## src/rtl/uart_rx_pkt_ctrl_if.sv

```systemverilog
// Byte-stream, packet-handover and error-pulse signals between uart_rx,
// the packet controller and the command logic.
interface uart_rx_pkt_ctrl_if #(
    parameter int MAX_LEN = 16
) ();
    localparam int AW = $clog2(MAX_LEN);

    logic [7:0]    rx_data;
    logic          rx_available;
    logic          rx_idle;
    logic          pkt_ready;
    logic [AW-1:0] rd_addr;
    logic [7:0]    rd_data;
    logic          pkt_valid;
    logic [7:0]    pkt_len;
    logic          err_len;
    logic          err_chk;
    logic          err_timeout;
    logic          err_overrun;

    // Packet controller side
    modport slave (
        input  rx_data, rx_available, rx_idle, pkt_ready, rd_addr,
        output rd_data, pkt_valid, pkt_len,
        output err_len, err_chk, err_timeout, err_overrun
    );

    // Byte source / packet consumer side
    modport master (
        output rx_data, rx_available, rx_idle, pkt_ready, rd_addr,
        input  rd_data, pkt_valid, pkt_len,
        input  err_len, err_chk, err_timeout, err_overrun
    );
endinterface

```

## src/rtl/uart_rx_pkt_ctrl.sv

```systemverilog
// Frames the uart_rx byte stream into SYNC/LEN/payload/CHK packets, buffers the
// payload and holds a checksum-good packet until the consumer releases it.
module uart_rx_pkt_ctrl #(
    parameter int         MAX_LEN   = 16,
    parameter logic [7:0] SYNC_BYTE = 8'hA5
) (
    input  logic                  clk,
    input  logic                  reset,
    uart_rx_pkt_ctrl_if.slave     bus
);
    localparam int         AW        = $clog2(MAX_LEN);
    localparam logic [7:0] MAX_LEN_B = 8'(MAX_LEN);

    typedef enum logic [2:0] {
        ST_HUNT = 3'd0,
        ST_LEN  = 3'd1,
        ST_PAY  = 3'd2,
        ST_CHK  = 3'd3,
        ST_HOLD = 3'd4
    } state_t;

    state_t     state_q, state_d;
    logic [7:0] len_q, len_d;
    logic [7:0] sum_q, sum_d;
    logic [7:0] cnt_q, cnt_d;
    logic [7:0] pkt_len_q, pkt_len_d;
    logic [7:0] rd_data_q, rd_data_d;
    logic       pkt_valid_q, pkt_valid_d;
    logic       err_len_q, err_len_d;
    logic       err_chk_q, err_chk_d;
    logic       err_timeout_q, err_timeout_d;
    logic       err_overrun_q, err_overrun_d;
    logic       buf_we_s;
    logic       len_bad_s;
    logic [7:0] buf_mem [2**AW];

    assign len_bad_s = (bus.rx_data == 8'd0) || (bus.rx_data > MAX_LEN_B);

    // State and control registers
    always_ff @(posedge clk or posedge reset) begin
        if (reset) begin
            state_q       <= ST_HUNT;
            len_q         <= 8'd0;
            sum_q         <= 8'd0;
            cnt_q         <= 8'd0;
            pkt_len_q     <= 8'd0;
            rd_data_q     <= 8'd0;
            pkt_valid_q   <= 1'b0;
            err_len_q     <= 1'b0;
            err_chk_q     <= 1'b0;
            err_timeout_q <= 1'b0;
            err_overrun_q <= 1'b0;
        end else begin
            state_q       <= state_d;
            len_q         <= len_d;
            sum_q         <= sum_d;
            cnt_q         <= cnt_d;
            pkt_len_q     <= pkt_len_d;
            rd_data_q     <= rd_data_d;
            pkt_valid_q   <= pkt_valid_d;
            err_len_q     <= err_len_d;
            err_chk_q     <= err_chk_d;
            err_timeout_q <= err_timeout_d;
            err_overrun_q <= err_overrun_d;
        end
    end

    // Payload buffer: unreset storage, written only while collecting payload
    always_ff @(posedge clk) begin
        if (buf_we_s) begin
            buf_mem[cnt_q[AW-1:0]] <= bus.rx_data;
        end
    end

    // Next-state: a received byte always wins over a same-cycle idle timeout
    always_comb begin
        state_d = state_q;
        case (state_q)
            ST_HUNT: begin
                if (bus.rx_available && (bus.rx_data == SYNC_BYTE)) state_d = ST_LEN;
                else                                                state_d = ST_HUNT;
            end
            ST_LEN: begin
                if (bus.rx_available) state_d = len_bad_s ? ST_HUNT : ST_PAY;
                else if (bus.rx_idle) state_d = ST_HUNT;
                else                  state_d = ST_LEN;
            end
            ST_PAY: begin
                if (bus.rx_available) state_d = (cnt_q == len_q - 8'd1) ? ST_CHK : ST_PAY;
                else if (bus.rx_idle) state_d = ST_HUNT;
                else                  state_d = ST_PAY;
            end
            ST_CHK: begin
                if (bus.rx_available) state_d = (bus.rx_data == sum_q) ? ST_HOLD : ST_HUNT;
                else if (bus.rx_idle) state_d = ST_HUNT;
                else                  state_d = ST_CHK;
            end
            ST_HOLD: begin
                if (bus.pkt_ready) state_d = ST_HUNT;
                else               state_d = ST_HOLD;
            end
            default: state_d = ST_HUNT;
        endcase
    end

    // Datapath and registered-output next values
    always_comb begin
        len_d         = len_q;
        sum_d         = sum_q;
        cnt_d         = cnt_q;
        pkt_len_d     = pkt_len_q;
        buf_we_s      = 1'b0;
        err_len_d     = 1'b0;
        err_chk_d     = 1'b0;
        err_timeout_d = 1'b0;
        err_overrun_d = 1'b0;
        pkt_valid_d   = (state_d == ST_HOLD);
        rd_data_d     = buf_mem[bus.rd_addr];
        case (state_q)
            ST_LEN: begin
                if (bus.rx_available) begin
                    if (len_bad_s) begin
                        err_len_d = 1'b1;
                    end else begin
                        len_d = bus.rx_data;
                        sum_d = bus.rx_data;
                        cnt_d = 8'd0;
                    end
                end else begin
                    err_timeout_d = bus.rx_idle;
                end
            end
            ST_PAY: begin
                if (bus.rx_available) begin
                    buf_we_s = 1'b1;
                    sum_d    = sum_q + bus.rx_data;
                    cnt_d    = cnt_q + 8'd1;
                end else begin
                    err_timeout_d = bus.rx_idle;
                end
            end
            ST_CHK: begin
                if (bus.rx_available) begin
                    if (bus.rx_data == sum_q) pkt_len_d = len_q;
                    else                      err_chk_d = 1'b1;
                end else begin
                    err_timeout_d = bus.rx_idle;
                end
            end
            ST_HOLD: err_overrun_d = bus.rx_available;
            default: err_overrun_d = 1'b0;
        endcase
    end

    assign bus.rd_data     = rd_data_q;
    assign bus.pkt_valid   = pkt_valid_q;
    assign bus.pkt_len     = pkt_len_q;
    assign bus.err_len     = err_len_q;
    assign bus.err_chk     = err_chk_q;
    assign bus.err_timeout = err_timeout_q;
    assign bus.err_overrun = err_overrun_q;
endmodule
```

## src/flat_wrapper.sv

```systemverilog
// flat-port wrapper written by rule: the top's interface ports become plain ports
module uart_rx_pkt_ctrl_flat 
#(
    parameter int         MAX_LEN   = 16,
    parameter logic [7:0] SYNC_BYTE = 8'hA5
)
  (clk, reset, bus_rx_data, bus_rx_available, bus_rx_idle, bus_pkt_ready, bus_rd_addr, bus_rd_data, bus_pkt_valid, bus_pkt_len, bus_err_len, bus_err_chk, bus_err_timeout, bus_err_overrun);
  uart_rx_pkt_ctrl_if #(.MAX_LEN(MAX_LEN)) bus_i ();
  input  logic clk;
  input  logic reset;
  input wire logic [$bits(bus_i.rx_data)-1:0] bus_rx_data;
  input wire logic [$bits(bus_i.rx_available)-1:0] bus_rx_available;
  input wire logic [$bits(bus_i.rx_idle)-1:0] bus_rx_idle;
  input wire logic [$bits(bus_i.pkt_ready)-1:0] bus_pkt_ready;
  input wire logic [$bits(bus_i.rd_addr)-1:0] bus_rd_addr;
  output wire logic [$bits(bus_i.rd_data)-1:0] bus_rd_data;
  output wire logic [$bits(bus_i.pkt_valid)-1:0] bus_pkt_valid;
  output wire logic [$bits(bus_i.pkt_len)-1:0] bus_pkt_len;
  output wire logic [$bits(bus_i.err_len)-1:0] bus_err_len;
  output wire logic [$bits(bus_i.err_chk)-1:0] bus_err_chk;
  output wire logic [$bits(bus_i.err_timeout)-1:0] bus_err_timeout;
  output wire logic [$bits(bus_i.err_overrun)-1:0] bus_err_overrun;
  assign bus_i.rx_data = bus_rx_data;
  assign bus_i.rx_available = bus_rx_available;
  assign bus_i.rx_idle = bus_rx_idle;
  assign bus_i.pkt_ready = bus_pkt_ready;
  assign bus_i.rd_addr = bus_rd_addr;
  assign bus_rd_data = bus_i.rd_data;
  assign bus_pkt_valid = bus_i.pkt_valid;
  assign bus_pkt_len = bus_i.pkt_len;
  assign bus_err_len = bus_i.err_len;
  assign bus_err_chk = bus_i.err_chk;
  assign bus_err_timeout = bus_i.err_timeout;
  assign bus_err_overrun = bus_i.err_overrun;
  uart_rx_pkt_ctrl #(.MAX_LEN(MAX_LEN), .SYNC_BYTE(SYNC_BYTE)) u_core (.clk(clk), .reset(reset), .bus(bus_i));
endmodule
```

## config.mk

```make
export PLATFORM = ihp-sg13g2
export DESIGN_NAME = uart_rx_pkt_ctrl_flat
export DESIGN_NICKNAME = d
export VERILOG_FILES = /design/src/rtl/uart_rx_pkt_ctrl_if.sv /design/src/rtl/uart_rx_pkt_ctrl.sv /design/src/flat_wrapper.sv
export SDC_FILE = /design/constraint.sdc
export NUM_CORES = 1
export LEC_CHECK = 0
export BUFFER_PORTS_ARGS = -buffer_cell sg13g2_buf_2
export CORE_MARGIN = 30
export CORE_UTILIZATION = 65
export DETAILED_ROUTE_END_ITERATION = 10
export GPL_TIMING_DRIVEN = 0
export PLACE_DENSITY = 0.87
export SYNTH_ARGS = -nofsm -noshare
export SYNTH_HDL_FRONTEND = slang
export SYNTH_SLANG_ARGS = --single-unit
export TNS_END_PERCENT = 50
```

## constraint.sdc

```tcl
create_clock -name clk -period 3.9 [get_ports clk]
set_clock_uncertainty 0.15 [all_clocks]
set_input_delay 0 -clock clk [delete_from_list [all_inputs] [get_ports clk]]
set_output_delay 0 -clock clk [all_outputs]
set_load 0.01 [all_outputs]
```

==> run summary, run 1 <==
outcome = complete, but fails checks
failing checks = max-fanout violations
Worst-path clk slew = 30 ps
Syn Std Cell Area = 15330 um^2
WL Metal3 = 14000 um
IR drop worst, VDD = 3.745 mV
Final period util = 0.6236
number of global-route vias before repair = 6362
port bufs = 28
Final Util = 0.8093
WL/cell = 33.84 um
Final HPWL DP = 21610 um
Power Dens Cells = 239.7 nW/um^2
count of standard-cell rows = 40
Slew Limit Headroom = 0.8006
Initial Util = 0.6623
Nets = 914
R2R Path Start = u_core.bus.pkt_valid
chip width = 213.6 um
die area = 45620 um^2
GRT Util Overall = 0.08990
pin count of the biggest net entering global routing = 17
Yosys reg bits = 175
Setup Viol. Count Final = 0
Final min period = 2432 ps
setup TNS = 0 ps
core area = 23150 um^2
Slew Limit Fails = 0
layout cell share with drive strength beyond 1 = 0.1319
Worst Setup SP = bus_rx_data[5]
first-pass GRT wire length = 46310 um
Synth cell types = 33
Worst EP required = 4000 ps
detailed-route via count = 5957
Max Cap Viol = 0
DRC viols = 0
ANT nets after route = 0
CTS tree = done
ANT cells = 0
Setup Crit Path Kind = input port to register
worst skew pair latency = 370 ps
Metal2 WL = 15650 um
IO Pins = 38
most common cell after layout, fill and taps aside = dfrbpq_1
Main synth FF type = dfrbpq_1
CTS H-tree lvls = 5
Cells after Synth = 630
hold_sp = bus_rx_available
cts repair resizes = 0
Hold Crit Class = input port to register
synth-to-layout area growth = 22.20%
GPL Wtd Cong = 0.4789
fmax = 0.4112 GHz
Worst Max-Slew Pin Slew = 500.0 ps
final hold vios = 0
TritonRoute pass-1 iters = 5
CP max FO = 8
n_taps = 0
grt ovf = 0
sequential share of the synthesized area = 0.5591
clk buf depth = 3
Die H = 213.6 um
Ys Warns = 1
Iteration-0 DRC Markers = 405
Pleak = 435.6 nW
clock buffer count from CTS = 49
initial antenna violation count = 0
Setup crit start kind = input port
overall routed net length = 30790 um
commonest cells after routing, fill and taps aside = 175 x dfrbpq_1, 143 x mux2_1, 128 x tiehi
unrepaired setup endpoints after global routing = false
Worst Path Arrival = 2540 ps
clk root buf = buf_8
Sink Count = 175
Via density = 6.546
Setup crit end kind = register
pins over their fanout limit = 1
Metal4 wire length = 1097 um
syn_area_per_cell = 24.34 um^2
[registers in the layout, indices dropped and copies added, names as in the netlist]
signal / cells
u_core.state_q: 2
u_core.bus.pkt_len: 8
u_core.len_q: 8
u_core.buf_mem: 128
u_core.bus.err_timeout: 1
u_core.bus.err_len: 1
u_core.bus.err_overrun: 1
u_core.bus.err_chk: 1
u_core.cnt_q: 8
u_core.sum_q: 8
u_core.bus.rd_data: 8
u_core.bus.pkt_valid: 1
[worst paths after layout]
path                                     endpoint  slack, ps  depth (start not counted)
hold reg to reg                   u_core.len_q[7]        160                          1
hold / removal             u_core.bus.err_overrun         70                          3
min in group asynchronous       u_core.state_q[0]        300                          4
setup reg to reg                  u_core.sum_q[2]       1720                         11
setup / recovery                  u_core.sum_q[2]       1470                         12
max in group asynchronous         u_core.len_q[3]       2480                          7
[report_power, final]
part | total [mW] | switching, mW | internal (mW)
clock | 1.83 | 0.602 | 1.23
combinational | 0.200 | 0.108 | 0.0925
sequential | 2.46 | 0.00846 | 2.45
total | 4.49 | 0.718 | 3.77
[worst max-delay path, stage by stage]
cell and delay, ps:
dlygate4sd3_1 360, buf_2 90, buf_1 100, buf_1 210, nor3_1 130, dlygate4sd3_1 420
nand2_1 100, nor2_2 190, buf_2 150, buf_1 210, a221oi_1 150, dlygate4sd3_1 420
[area by class of cell]
type | count | area [um^2]
multi-input combinational | 371 | 6006
fill | 735 | 4414
inverter | 15 | 81.65
buffer | 68 | 665.9
tie | 128 | 929.0
timing repair buffer | 89 | 896.3
clock inverter | 15 | 81.65
sequential | 175 | 8573
clock buffer | 49 | 1504
[per-layer routing]
layer / vias to the layer above / part of all wire / track usage
Metal5: - / 0.0014 / 0
Metal4: 4 / 0.036 / 0.0006742
Metal2: 2891 / 0.51 / 0.2186
Metal1: 2858 / - / -
Metal3: 204 / 0.45 / 0.1477
[Yosys cell counts (5+ instances only)]
cell,count,area [um^2]
buf_4,7,101.6
buf_8,5,117.9
dfrbpq_1,175,8573
o21ai_1,17,154.2
inv_1,15,81.65
mux4_1,40,1524
or2_1,6,54.43
nor4_1,12,130.6
nor2_1,27,196.0
nand2b_1,7,63.50
nand3_1,6,54.43
a221oi_1,7,101.6
xor2_1,10,145.2
mux2_1,143,2595
nand2_1,15,108.9
nor3_1,6,54.43
buf_1,34,246.8
nor2b_1,15,136.1
a21oi_1,19,172.4
nor2_2,5,54.43
buf_2,22,199.6
xnor2_1,12,174.2
[stage by stage]
step	cells	total power, mW	setup WS (ps)	cell area [um^2]	hold slack (ps)
global route	910	4.574	1436	18740	55.74
global placement	785	2.641	2315	16510	-16.50
CTS	910	4.475	1621	18740	48.56
detailed placement	824	2.658	1896	16790	-10.10
floorplan	757	2.612	2468	16260	-69.08
finish	910	4.491	1468	18740	74.59
[timing repair]
item	CTS	global route
setup buffers	0	0
hold buffers	22	0
endpoints found under the hold margin	44	0
[cells by family after synthesis]
logic type,Yosys count,share of synthesized area
muxes,183,0.2686
buffers and inverters,83,0.04875
xor gates and xnor gates,22,0.02083
other,1,0.0004733
DFF,175,0.5591
and+or+nand+nor,117,0.06970
AOI/OAI and AO/OA,49,0.03253
Note: power is estimated with default switching activity, not from simulation.
==> run 2, diff against run 1 <==
- CORE_UTILIZATION: 65 -> 60
- PLACE_DENSITY: 0.87 -> 0.81
- clock period: 3.9 -> 2.3 ns (I/O delays scaled with it)
==> run 2 against run 1 <==
Against the previous run:
- combinational power increased by 68%
- hold slack got worse by 42 ps
- critical path depth decreased by 2
- cell count increased by 0.22%
- highest routed layer unchanged
- clock-buffer cell count unchanged
- utilization decreased by 6.7 points
- non-clock buffer count increased by 2
- register-to-register slack got worse by 1500 ps
- sequential power increased by 70%
- the flow still finishes with violations (max-fanout violations)
- setup slack got worse by 1300 ps
- sequential cell count unchanged
==> run summary, run 2 (same netlist as run 1, synthesis figures left out) <==
Setup Crit Path Kind = input port to register
Post-CTS Setup Inserts = 0 (unchanged)
clk root buf = buf_8
clk buf depth = 3 (unchanged)
Setup crit end kind = register
most common cell after layout, fill and taps aside = dfrbpq_1
Power Dens Cells = 403.4 nW/um^2 (+68%)
Initial Util = 0.6061 (-0.05624)
n_taps = 0 (unchanged)
synth-to-layout area growth = 22.41%
chip width = 219.9 um (+2.9%)
port bufs = 28 (unchanged)
max reg flops = 128 (unchanged)
ANT cells = 0 (unchanged)
GPL Wtd Cong = 0.5062 (+5.7%)
CP max FO = 8 (unchanged)
Worst Setup SP = bus_rx_data[7]
Hold Crit Class = input port to register
grt ovf = 0 (unchanged)
Slew Limit Fails = 0 (unchanged)
Worst EP required = 2400 ps (-1600 ps)
pin count of the biggest net entering global routing = 17 (unchanged)
commonest cells after routing, fill and taps aside = 175 x dfrbpq_1, 143 x mux2_1, 128 x tiehi
outcome = complete, but fails checks
unrepaired setup endpoints after global routing = false
pins over their fanout limit = 1 (unchanged)
Final min period = 2085 ps
IO Pins = 38 (unchanged)
worst reg2reg setup slack = 220 ps (-1500 ps)
Final Util = 0.7419 (-0.06743)
Nets = 916 (+0.22%)
Final period util = 0.9066
ANT nets after route = 0 (unchanged)
final hold vios = 0 (unchanged)
worst r2r path cells = 13 (+2)
GRT Util Overall = 0.08247 (-0.007422)
detailed-route via count = 5699 (-4.3%)
Sink Count = 175 (unchanged)
TritonRoute pass-1 iters = 4 (-1)
R2R Path Start = u_core.bus.pkt_valid
core area = 25300 um^2 (+9.3%)
Die H = 219.9 um (+2.9%)
Max Cap Viol = 0 (unchanged)
worst skew pair latency = 370 ps (about the same)
Worst Max-Slew Pin Slew = 529.0 ps (+29.08 ps)
DRC viols = 0 (unchanged)
Pleak = 561.9 nW (+29%)
final total power = 7.571 mW (+69%)
clock buffer count from CTS = 49 (unchanged)
setup TNS = 0 ps (unchanged)
end of the critical path = u_core.sum_q[2]
cts hold-fix bufs = 24 (+9.1%)
die area = 48340 um^2 (+6.0%)
Setup crit start kind = input port
final instance area = 18770 um^2 (+0.17%)
number of global-route vias before repair = 6118 (-3.8%)
Via density = 6.249 (-4.5%)
Slew Limit Headroom = 0.7890 (-0.01160)
CTS H-tree lvls = 5 (unchanged)
cts repair resizes = 0 (unchanged)
fmax = 0.4796 GHz
WL/cell = 32.58 um (-3.7%)
CTS tree = done
placed cell area = 16790 um^2 (unchanged)
Worst-path clk slew = 30 ps (about the same)
overall routed net length = 29720 um (-3.5%)
IR drop worst, VDD = 4.329 mV (+16%)
first-pass GRT wire length = 45200 um (-2.4%)
Iteration-0 DRC Markers = 297 (-27%)
Worst R2R End = u_core.cnt_q[5]
count of standard-cell rows = 42 (+5.0%)
layout cell share with drive strength beyond 1 = 0.1316 (-0.0002892)
Setup Viol. Count Final = 0 (unchanged)
Final HPWL DP = 21880 um (+1.3%)
failing checks = max-fanout violations
Worst Path Arrival = 2190 ps (-350 ps)
initial antenna violation count = 0 (unchanged)
==> run 2: cell count changes in the layout (fill, tap and decap cells not counted) <==
cell           previous run  this run
dlygate4sd3_1            22        24
==> run 2: power breakdown <==
group	internal (mW)	switching, mW
Clock	2.08	0.984
Sequential	4.16	0.0132
Combinational	0.157	0.177
==> run 2: worst min-delay path by stage <==
stage	slack, ps	cells after the start	start	endpoint
after CTS	3	3	bus_rd_addr[0]	u_core.bus.rd_data[7]
after detailed placement	-20	2	bus_rx_available	u_core.bus.err_timeout
after global routing	10	3	bus_rd_addr[0]	u_core.bus.rd_data[7]
final	30	3	bus_rd_addr[0]	u_core.bus.rd_data[7]
after floorplan	-70	1	bus_pkt_ready	u_core.bus.pkt_valid
after global placement	-20	2	bus_rx_available	u_core.bus.err_timeout
==> run 2: per-layer routing <==
layer   routed length, um  share of wire  vias up  GRT usage
Metal1                  -              -     2863          -
Metal2              15440           0.52     2692     0.2007
Metal3              13610           0.46      142     0.1355
Metal4                651          0.022        2          0
Metal5                 14        0.00047        -          0
==> run 2: stage by stage <==
stage	setup slack, ps	instances	hold WS [ps]
2_1_floorplan	867.9	757	-69.08
3_3_place_gp	717.8	785	-16.31
3_5_place_dp	291.5	824	-16.58
4_1_cts	248.6	912	3.283
5_1_grt	115.0	912	13.80
6_report	214.8	912	32.56
==> run 2: critical path, stage by stage <==
cell and delay, ps:
dlygate4sd3_1 370, buf_1 120, nor3_1 110, dlygate4sd3_1 410, nand2_1 90, nor2_2 170, buf_2 150, buf_1 210
a221oi_1 140, dlygate4sd3_1 410
==> run 2: final cells by class <==
type	instances	area [um^2]
buffer	68	665.9
clock buffer	49	1504
clock inverter	15	81.65
fill	946	6530
inverter	15	81.65
multi-input combinational	371	6006
sequential	175	8573
tie	128	929.0
timing repair buffer	91	929.0
